File: src/rtl/motor_cmd_scheduler.sv
// Line-follower command scheduler: IDLE/FOLLOW/TURN/DWELL with a shared interval counter.
// Optional macro LINE_LOST_HOLD_EN: FOLLOW holds the last motor pattern when all sensors read 0.
module motor_cmd_scheduler #(
   parameter int DWELL_CYCLES = 250000000,
   parameter int TURN_CYCLES  = 50000000,
   parameter int CNT_W        = 30
) (
   input  logic       clk,
   input  logic       rst,
   input  logic       cmd_valid,
   input  logic [2:0] cmd_op,
   input  logic       lt1,
   input  logic       lt2,
   input  logic       lt3,
   output logic       m1,
   output logic       m2,
   output logic       m3,
   output logic       m4,
   output logic       busy,
   output logic       done,
   output logic       cmd_drop,
   output logic [1:0] state
);

   typedef enum logic [1:0] {
      S_IDLE   = 2'd0,
      S_FOLLOW = 2'd1,
      S_TURN   = 2'd2,
      S_DWELL  = 2'd3
   } state_e;

   localparam logic [3:0] M_FWD   = 4'b1001;
   localparam logic [3:0] M_RIGHT = 4'b0101;
   localparam logic [3:0] M_LEFT  = 4'b1010;
   localparam logic [3:0] M_BRAKE = 4'b1111;

   localparam logic [2:0] OP_STOP   = 3'd0;
   localparam logic [2:0] OP_FOLLOW = 3'd1;
   localparam logic [2:0] OP_TURN   = 3'd2;
   localparam logic [2:0] OP_DWELL  = 3'd3;

   localparam logic [CNT_W-1:0] TURN_LAST  = CNT_W'(TURN_CYCLES - 1);
   localparam logic [CNT_W-1:0] DWELL_LAST = CNT_W'(DWELL_CYCLES - 1);
   localparam logic [CNT_W-1:0] CNT_ONE    = CNT_W'(1);

   state_e           state_q, state_d;
   logic [CNT_W-1:0] cnt_q, cnt_d;
   logic [3:0]       m_q, m_d;
   logic             done_q, done_d;
   logic             drop_q, drop_d;
   logic             busy_w;
   logic [CNT_W-1:0] last_w;
   logic [3:0]       lost_m_w;

   assign busy_w = (state_q == S_TURN) || (state_q == S_DWELL);
   assign last_w = (state_q == S_TURN) ? TURN_LAST : DWELL_LAST;

`ifdef LINE_LOST_HOLD_EN
   assign lost_m_w = m_q;
`else
   assign lost_m_w = M_BRAKE;
`endif

   always_comb begin
      state_d = state_q;
      cnt_d   = cnt_q;
      done_d  = 1'b0;
      drop_d  = 1'b0;
      m_d     = M_BRAKE;

      if (busy_w) begin
         cnt_d = cnt_q + CNT_ONE;
         if (cnt_q == last_w) begin
            state_d = S_FOLLOW;
            cnt_d   = '0;
            done_d  = 1'b1;
         end
      end

      // A command overrides interval completion only when it is accepted (STOP always is).
      if (cmd_valid) begin
         case (cmd_op)
            OP_STOP: begin
               state_d = S_IDLE;
               cnt_d   = '0;
               done_d  = 1'b0;
            end
            OP_FOLLOW: begin
               if (busy_w) begin
                  drop_d = 1'b1;
               end else begin
                  state_d = S_FOLLOW;
                  cnt_d   = '0;
               end
            end
            OP_TURN, OP_DWELL: begin
               if (busy_w) begin
                  drop_d = 1'b1;
               end else begin
                  state_d = (cmd_op == OP_TURN) ? S_TURN : S_DWELL;
                  cnt_d   = '0;
               end
            end
            default: drop_d = 1'b1;
         endcase
      end

      case (state_d)
         S_TURN: m_d = M_LEFT;
         S_FOLLOW: begin
            if (lt2)      m_d = M_FWD;
            else if (lt1) m_d = M_RIGHT;
            else if (lt3) m_d = M_LEFT;
            else          m_d = lost_m_w;
         end
         default: m_d = M_BRAKE;
      endcase
   end

   always_ff @(posedge clk) begin
      if (rst) begin
         state_q <= S_IDLE;
         cnt_q   <= '0;
         m_q     <= M_BRAKE;
         done_q  <= 1'b0;
         drop_q  <= 1'b0;
      end else begin
         state_q <= state_d;
         cnt_q   <= cnt_d;
         m_q     <= m_d;
         done_q  <= done_d;
         drop_q  <= drop_d;
      end
   end

   assign {m1, m2, m3, m4} = m_q;
   assign busy             = busy_w;
   assign done             = done_q;
   assign cmd_drop         = drop_q;
   assign state            = state_q;

endmodule

File: config.mk
export PLATFORM = asap7
export DESIGN_NAME = motor_cmd_scheduler
export DESIGN_NICKNAME = d
export VERILOG_FILES = /design/src/rtl/motor_cmd_scheduler.sv
export SDC_FILE = /design/constraint.sdc
export NUM_CORES = 1
export LEC_CHECK = 0
export ABC_AREA = 1
export BUFFER_PORTS_ARGS = -buffer_cell BUFx4_ASAP7_75t_R
export CORE_AREA = 3 3 11.3 11.5
export CORNER = BC
export DETAILED_ROUTE_END_ITERATION = 10
export DIE_AREA = 0 0 14.3 14.5
export PLACE_DENSITY = 0.7
export SYNTH_ARGS = -nofsm -noshare
export SYNTH_HDL_FRONTEND = slang
export SYNTH_SLANG_ARGS = --single-unit
File: constraint.sdc
# times in ps, capacitances in fF
create_clock -name clk -period 280 [get_ports clk]
set_input_delay 28 -clock clk [delete_from_list [all_inputs] [get_ports clk]]
set_output_delay 28 -clock clk [all_outputs]
set_load 2 [all_outputs]
==> flow_summary.toml, run 1 <==
[run_status]
status = "finished, final reports clean"

[placed_design]
hpwl_um = 454
finalWeightedCongestion = 0.546
portBuffers = 17
dp.cells = 355

[timing]
max_slew_margin_pct = 85.5
worst_slew_pin_slew_ps = 46.4
slew_violations = 0
setup_viol = 0
hold_viol = 0
tns_ps = 0
fmax_mhz = 4150
period_minus_slack_ps = 241
rsz0062_at_grt = "no"
period_share_pct = 86.1
hold_ws_ps = 2.92
skew_ps = 3.46

[finish]
drive_above_1_share_pct = 19.5
diodes = 0
fillers = 364
areaGrowthSynthToFinish_pct = 11.3
finalNonFillerCells = 362
nets = 311

[routing]
wl_per_cell_um = 1.54
dr_total_vias = 2142
firstDrtPassIters = 2
drt_iter0_drc = 42
drc_errors = 0
routed_wl_um = 558
drtAntennaViolNets = 0
vias_per_cell = 5.92

[yosys]
synth_cell_type_count = 31
synthesis.nets = 290
synth_cells = 281
ys_seq_elements = 38
syn_avg_cell_area_um2 = 0.117
synthesis.area_um2 = 32.8
synth_warnings = 1
seq_area_frac_synth_pct = 33.7

[die]
die_h_um = 14.5
die_area_um2 = 207
core-area_um2 = 66.9
initial_core_util_pct = 49.1
ios = 18
dieWidth_um = 14.3
num_rows = 30

[power]
leakage_uw = 0.0214
power.total_uw = 348
ir_drop_mv = 2.49
power_density_nw_per_um2 = 9510

[clock_tree]
cts_buffers = 5
cts_root_buf = "BUFx2"
ctsResizeCount = 0
h-tree-depth = 2
cts_sinks = 38
hold_buffers = 0
cts_buffer_depth = 2
postCtsSetupRepairBufs = 0
clock_latency_ps = 38
cts_tree = "built"
clkTransAtPathRegs_ps = 23

[critical_path]
worstSetupStartpointType = "flop"
path_max_fanout = 13
cp.arrival_ps = 271
critical_path_class = "reg -> reg"
worstPathRequired_ps = 309
rr_worst_depth = 11
crit_path_end_kind = "flop"

[worst_hold_path]
holdPathStages = 2
holdCritPathClass = "in -> reg"

[grt]
grtUsagem3_pct = 5.76
grt_pass1_vias = 1976
track_usage_pct = 3.35
grt_use_m2_pct = 8.59
busiest_layer = "M2"
use_m4_pct = 1.12
overflow = 0
grt_max_degree = 14
grt_pass1_wl_um = 925

[flow_run]
max-cap-violations = 0
-- power by group --
part           switching (µW)  leakage, µW  internal, µW  total [µW]
registers                1.92      0.00613           206         208
logic                    24.5       0.0150          17.7        42.2
clock network            63.9     0.000304          33.3        97.2
total                    90.4       0.0214           257         348
-- flip-flops by register name, indices dropped and copies added, names as in the netlist --
register  flops
cmd_drop      1
m_q           4
done          1
state         2
cnt_q        30
-- layout make-up --
cell class	count	area (µm²)	area share (%)
clock buffers	7	0.510	1.40
inverters	54	2.42	6.62
multi-input cells	184	18.9	51.7
flip-flops and latches	38	11.1	30.3
well taps	60	1.75	4.79
repair buffers	19	1.91	5.23
-- critical path: stages (launching register included) --
cell	delay [ps]
DFFHQNx1	49
INVx4	14
NAND2x2	17
NOR2x1	13
NAND2x1	11
OAI21x1	20
NAND3x2	18
NOR2x2	11
NOR2x2	22
INVx2	20
AO21x1	22
AOI21x1	9
-- layout by cell type, fill, tap and decap left out --
master    netlist  routed
BUFx2           2       7
INVx1          52      52
NOR3x1          2       2
BUFx4           0      17
XOR2x2          4       4
XNOR2x2         1       1
AND3x1         26      26
OR4x1           2       2
NOR2x2          3       3
AO21x1         13      13
AOI21x1         7       7
OA21x2          4       4
AO22x1          1       1
NAND3x2         1       1
DFFHQNx1       38      38
INVx4           1       1
OR2x2           3       3
NAND2x2         2       2
AND4x1          1       1
AND2x2         10      10
AND3x2          1       1
NOR2x1         38      38
INVx2           1       1
OAI21x1        11      11
OR3x1           1       1
OAI22x1         1       1
NAND3x1        11      11
OA211x2         2       2
AOI211x1        2       2
NAND2x1        37      37
BUFx3           2       2
-- cells by family (layout without fill, tap and decap cells) --
kind of cell / Yosys count / count (layout) / share of synthesized area, %
AO/OA/AOI/OAI: 41 / 41 / 13.7
XOR/XNOR: 5 / 5 / 2.44
buffers and inverters: 59 / 80 / 8.79
flip-flops: 38 / 38 / 33.7
AND/OR/NAND/NOR: 138 / 138 / 41.3
-- synth_stat cells (all sizes together) --
cell type,number,area [µm²]
OR3,1,0.0875
AND4,1,0.102
OA211,2,0.233
OAI21,11,1.28
AOI211,2,0.350
AOI21,7,0.816
OR2,3,0.262
NOR2,41,3.76
XOR2,4,0.642
AO22,1,0.131
INV,54,2.42
DFFHQN,38,11.1
AO21,13,1.14
NAND3,12,2.06
OAI22,1,0.146
BUF,5,0.467
XNOR2,1,0.160
NAND2,39,3.53
OA21,4,0.408
AND2,10,0.875
AND3,27,2.38
OR4,2,0.204
NOR3,2,0.321
-- stage by stage --
stage	setup slack, ps	utilization (%)	area, µm²
after global routing	30.3	54.6	36.6
after CTS	41.0	54.6	36.6
after global placement	43.5	53.9	36.0
after floorplan	62.4	-	32.8
final	38.9	54.6	36.6
after detailed placement	40.5	53.9	36.0
-- worst paths after layout --
path | from | end | slack, ps
max | state[1]$_SDFF_PP0_ | cnt_q[25]$_SDFF_PP0_ | 39
min reg2reg | cnt_q[15]$_SDFF_PP0_ | cnt_q[15]$_SDFF_PP0_ | 42
min | rst | state[1]$_SDFF_PP0_ | 3
max reg2reg | state[1]$_SDFF_PP0_ | cnt_q[25]$_SDFF_PP0_ | 39
-- layer usage --
layer / up-vias / routed length, µm
M7: - / 0
M2: 1130 / 275
M3: 83 / 235
M4: 11 / 34
M5: 0 / 13
M6: 0 / 0
M1: 918 / -
No activity file was read; power rests on OpenSTA's default activity.
==> run 2: changes to the inputs <==
ABC_AREA = not set   (was 1)
CORE_AREA = 3 3 10.4 10.6   (was 3 3 11.3 11.5)
DIE_AREA = 0 0 13.4 13.6   (was 0 0 14.3 14.5)
PLACE_DENSITY = 0.72   (was 0.7)
==> run 2 against run 1 <==
Effect of this change:
- clock skew grew 0.88 ps
- flip-flop and latch count is the same
- count of clock-buffer cells in the layout is the same
- utilization grew 2.7 points
- synthesized cell count shrank 27%
- die area shrank 12%
- combinational power shrank 23%
- via count shrank 19%
- first-iteration DRC count grew 43%
- fmax shrank 7.0%
- non-clock buffer count grew 5
- wire length shrank 19%
- largest cell class unchanged
==> flow_summary.toml, run 2 <==
[routing]
drt_iter0_drc = 60
dr_total_vias = 1745
firstDrtPassIters = 2
wl_per_cell_um = 1.59
routed-wl-m3_um = 203
vias_per_cell = 6.17
drtAntennaViolNets = 0
routed_wl_um = 450
drt-m2-wl_um = 196
top_layer = "M5"
drc_errors = 0
wl_m4_um = 31

[die]
num_rows = 27
die_h_um = 13.6
core-area_um2 = 53.5
dieWidth_um = 13.4
initial_core_util_pct = 49.5
ios = 18
die_area_um2 = 182

[clock_tree]
cts_tree = "built"
ctsResizeCount = 0
clock_latency_ps = 40
cts_root_buf = "BUFx2"
clkTransAtPathRegs_ps = 26
hold_buffers = 0
postCtsSetupRepairBufs = 0
cts_buffer_depth = 2
cts_sinks = 38
cts_buffers = 5
h-tree-depth = 2

[critical_path]
cp.arrival_ps = 290
worstSetupStartpointType = "flop"
crit_chain = "OR5x1 > OR4x1 > OR3x2 > OR4x1 > XOR2x2 > AND2x4"
crit_slowest_cell = "DFFHQNx1"
path_max_fanout = 8
worstPathRequired_ps = 311
slowest_delay_ps = 51
cp_common_cell = "OR4x1"
critical_path_class = "reg -> reg"
crit_path_end_kind = "flop"

[flow_run]
max-cap-violations = 0

[grt]
grt_max_degree = 13
grt_pass1_vias = 1587
track_usage_pct = 3.10
grt_pass1_wl_um = 740
overflow = 0

[yosys]
yosysTopAreaCellShare_pct = 41.8
ys_seq_elements = 38
syn_avg_cell_area_um2 = 0.130
yosys-top-cells-area = "DFFHQNx1, AND3x1, NAND2x1, OR3x1, OR4x1"
synthesis.nets = 213
synth_cell_type_count = 27
async_reset_ff_share_pct = 0
synth_warnings = 1
synth_most_common_cell = "DFFHQNx1"
yosys-top-cells-count = "DFFHQNx1, AND3x1, INVx1"
synth_largest_area_cell = "DFFHQNx1"
yosys_most_used_dff = "DFFHQNx1"
synthesis.area_um2 = 26.5
seq_area_frac_synth_pct = 41.8
synth_cells = 204

[power]
power.total_uw = 386
power_density_nw_per_um2 = 12600
leakage_uw = 0.0195
ir_drop_mv = 2.86

[placed_design]
finalWeightedCongestion = 0.506
hpwl_um = 350
portBuffers = 17

[finish]
drive_above_1_share_pct = 31.9
final_cell_mix = "DFFHQNx1, AND3x1, INVx1, BUFx4, NAND2x1"
final_common_cell = "DFFHQNx1"
areaGrowthSynthToFinish_pct = 15.7
final_util_pct = 57.3
top_register = "cnt_q"
nets = 237
largest_reg_flops = 30
diodes = 0

[timing]
period_share_pct = 92.6
tns_ps = 0
setup_viol = 0
worst_slew_pin_slew_ps = 47.8
period_minus_slack_ps = 259
slew_violations = 0
hold_viol = 0
rsz0062_at_grt = "no"
skew_ps = 4.34
max_slew_margin_pct = 85.1
fmax_mhz = 3860

[worst_hold_path]
holdCritPathClass = "in -> reg"

[run_status]
status = "finished, final reports clean"
## run 2: cell type report
cell class	instances	area, µm²
fill	299	22.9
multi-input combinational	139	13.9
sequential	38	11.1
timing repair buffer	24	2.35
tap	54	1.57
inverter	20	0.889
clock buffer	7	0.831
clock inverter	1	0.0729
## run 2: routing by layer
metal	GRT usage, %	vias up
M1	-	749
M2	7.11	926
M3	5.36	54
M4	1.48	16
M5	1.19	0
M6	0	0
M7	0	-
## run 2: kinds of logic after synthesis
logic type,count (synthesis),synth area share [%]
and+or+nand+nor,105,36.8
buffers and inverters,27,5.83
DFF,38,41.8
xor gates and xnor gates,8,4.84
AOI/OAI and AO/OA,26,10.7
## run 2: stage by stage
step / hold slack (ps) / std cells / worst slack [ps] / instance area, µm²
finish: 2.69 / 283 / 20.7 / 30.7
global placement: 45.8 / 275 / 23.8 / 29.8
detailed placement: 46.0 / 275 / 21.5 / 29.8
global route: 0.619 / 283 / 15.9 / 30.7
CTS: 1.60 / 283 / 22.8 / 30.7
floorplan: 27.5 / 204 / 16.1 / 26.5
## run 2: worst paths after layout
check                             from  cells after the start  slack (ps)                    to
hold / removal                     rst                      2           3   state[0]$_SDFF_PP0_
setup / recovery   cnt_q[0]$_SDFF_PP0_                      6          21  cnt_q[26]$_SDFF_PP0_
hold reg to reg   cnt_q[23]$_SDFF_PP0_                      2          47  cnt_q[23]$_SDFF_PP0_
setup reg to reg   cnt_q[0]$_SDFF_PP0_                      6          21  cnt_q[26]$_SDFF_PP0_
## run 2: power by group
part	switching (µW)	total [µW]	internal [µW]	leakage, µW
clock network	71.1	145	74.4	0.000723
registers	1.52	208	206	0.00612
logic	16.7	32.5	15.8	0.0126
total	89.3	386	296	0.0195
## run 2: critical path, delay by kind of cell, from the launching register on
kind | cells | cell delay [ps]
XOR/XNOR | 1 | 33
AND/OR/NAND/NOR | 5 | 166
flip-flops | 1 | 51
==> run 3: changes to the inputs <==
BUFFER_PORTS_ARGS = not set   (was -buffer_cell BUFx4_ASAP7_75t_R)
CTS_CLUSTER_SIZE = 30   (was not set)
DONT_BUFFER_PORTS = 1   (was not set)
PLACE_DENSITY = 0.68   (was 0.72)
==> run 3 against run 2 <==
Effect of this change:
- cell count is 5.7% lower
- sequential power about the same
- critical endpoint unchanged
- register-to-register slack got worse by 2 ps
- setup slack worse by 1.6 ps
- critical path type unchanged
- clock power is 12% lower
==> flow_summary.toml, run 3 (same netlist as run 2, synthesis figures left out) <==
[run_status]
status = "finished, final reports clean"

[clock_tree]
clkTransAtPathRegs_ps = 26
clock_latency_ps = 39
postCtsSetupRepairBufs = 0
cts_tree = "built"
cts_sinks = 38
cts_buffers = 5
cts_root_buf = "BUFx2"
h-tree-depth = 2
cts_buffer_depth = 2

[finish]
largest_reg_flops = 30
top_register = "cnt_q"
nets = 221
fillers = 298
final_cell_mix = "DFFHQNx1, AND3x1, INVx1, NAND2x1, OR3x1"
diodes = 0
areaGrowthSynthToFinish_pct = 8.86
final_common_cell = "DFFHQNx1"
finalNonFillerCells = 267
final_util_pct = 53.9
drive_above_1_share_pct = 26.8

[routing]
drc_errors = 0
vias_per_cell = 6.49
drt-m2-wl_um = 178
routed-wl-m3_um = 227
drtAntennaViolNets = 0
dr_total_vias = 1732
routed_wl_um = 461
drt_iter0_drc = 47
wl_per_cell_um = 1.73
firstDrtPassIters = 2
wl_m4_um = 28

[critical_path]
path_max_fanout = 8
crit_path_end_kind = "flop"
rr_worst_depth = 6
critical_path_class = "reg -> reg"
crit_slowest_cell = "DFFHQNx1"
crit_chain = "OR5x1 > OR4x1 > OR3x2 > OR4x1 > XOR2x2 > AND2x4"
worstPathRequired_ps = 312
worstSetupStartpointType = "flop"
slowest_delay_ps = 51
cp_common_cell = "OR4x1"
cp.arrival_ps = 293

[grt]
overflow = 0
grt_pass1_wl_um = 741
track_usage_pct = 3.13
grt_pass1_vias = 1656
grt_max_degree = 15

[die]
die_area_um2 = 182
initial_core_util_pct = 49.5
core-area_um2 = 53.5
ios = 18
die_h_um = 13.6
dieWidth_um = 13.4
num_rows = 27

[power]
p_sw_uw = 82.6
swShare_pct = 23.0
internal_power_uw = 277
power_density_nw_per_um2 = 12500
pwr-share-clk_pct = 35.5
comb_power_share_pct = 6.8
power.total_uw = 360
seqPwrFrac_pct = 57.7
leakage_uw = 0.0173
ir_drop_mv = 2.40

[timing]
hold_viol = 0
slew_violations = 0
period_minus_slack_ps = 261
setup_viol = 0
rsz0062_at_grt = "no"
tns_ps = 0
max_slew_margin_pct = 84.5
skew_ps = 3.74
fmax_mhz = 3830
worst_slew_pin_slew_ps = 49.6
period_share_pct = 93.2

[worst_hold_path]
holdCritPathClass = "in -> reg"
holdPathStages = 1

[placed_design]
hpwl_um = 361
portBuffers = 0
dp.cells = 255
finalWeightedCongestion = 0.513

[flow_run]
max-cap-violations = 0
==> run 3: power by group through the flow <==
| stage | clock [µW] | combinational [µW] | sequential (µW) |
|---|---|---|---|
| 5_1_grt | 136 | 25.6 | 208 |
| 2_1_floorplan | 0 | 21.8 | 216 |
| 4_1_cts | 130 | 24.3 | 208 |
| 3_3_place_gp | 0 | 22.4 | 216 |
| 6_report | 128 | 24.5 | 208 |
| 3_5_place_dp | 0 | 22.8 | 216 |
==> run 3: per-layer routing <==
layer  global-route usage [%]  up-vias  share of wire (%)
M1                          -      717                  -
M2                       6.18      924                 39
M3                       6.12       68                 49
M4                       1.39       23                6.1
M5                       1.55        0                5.9
M6                          0        0                  0
M7                          0        -                  0
==> run 3: what timing repair did <==
action / in CTS / in global routing
hold endpoints to repair: 7 / 2
resized for setup: 0 / 0
hold buffers: 3 / 1
==> run 3: path summary, 6_finish.rpt <==
| path | from | slack [ps] | to |
|---|---|---|---|
| hold reg to reg | cnt_q[23]$_SDFF_PP0_ | 47 | cnt_q[23]$_SDFF_PP0_ |
| setup / recovery | cnt_q[0]$_SDFF_PP0_ | 19 | cnt_q[26]$_SDFF_PP0_ |
| hold / removal | lt2 | 3 | m_q[3]$_SDFF_PP1_ |
| setup reg to reg | cnt_q[0]$_SDFF_PP0_ | 19 | cnt_q[26]$_SDFF_PP0_ |
==> run 3: metrics by stage <==
step                      cell area [µm²]  hold WS, ps  setup WS (ps)
after floorplan                      26.5         27.5           16.1
after global placement               27.8         25.2           22.1
after global routing                 28.8        0.666           13.9
after CTS                            28.8        0.388           19.6
final                                28.8         2.55           19.1
after detailed placement             27.8         25.6           18.1
==> run 3: cell type report <==
class | instances | area [µm²] | area share (%)
tap | 54 | 1.57 | 5.46
inverter | 20 | 0.889 | 3.08
multi-input combinational | 139 | 13.9 | 48.1
clock buffer | 8 | 0.787 | 2.73
sequential | 38 | 11.1 | 38.4
timing repair buffer | 8 | 0.642 | 2.22
==> run 3: worst max-delay path, delay by kind of cell (launching register included) <==
kind	cells	cell delay (ps)
DFF	1	51
xor gates and xnor gates	1	34
and+or+nand+nor	5	168
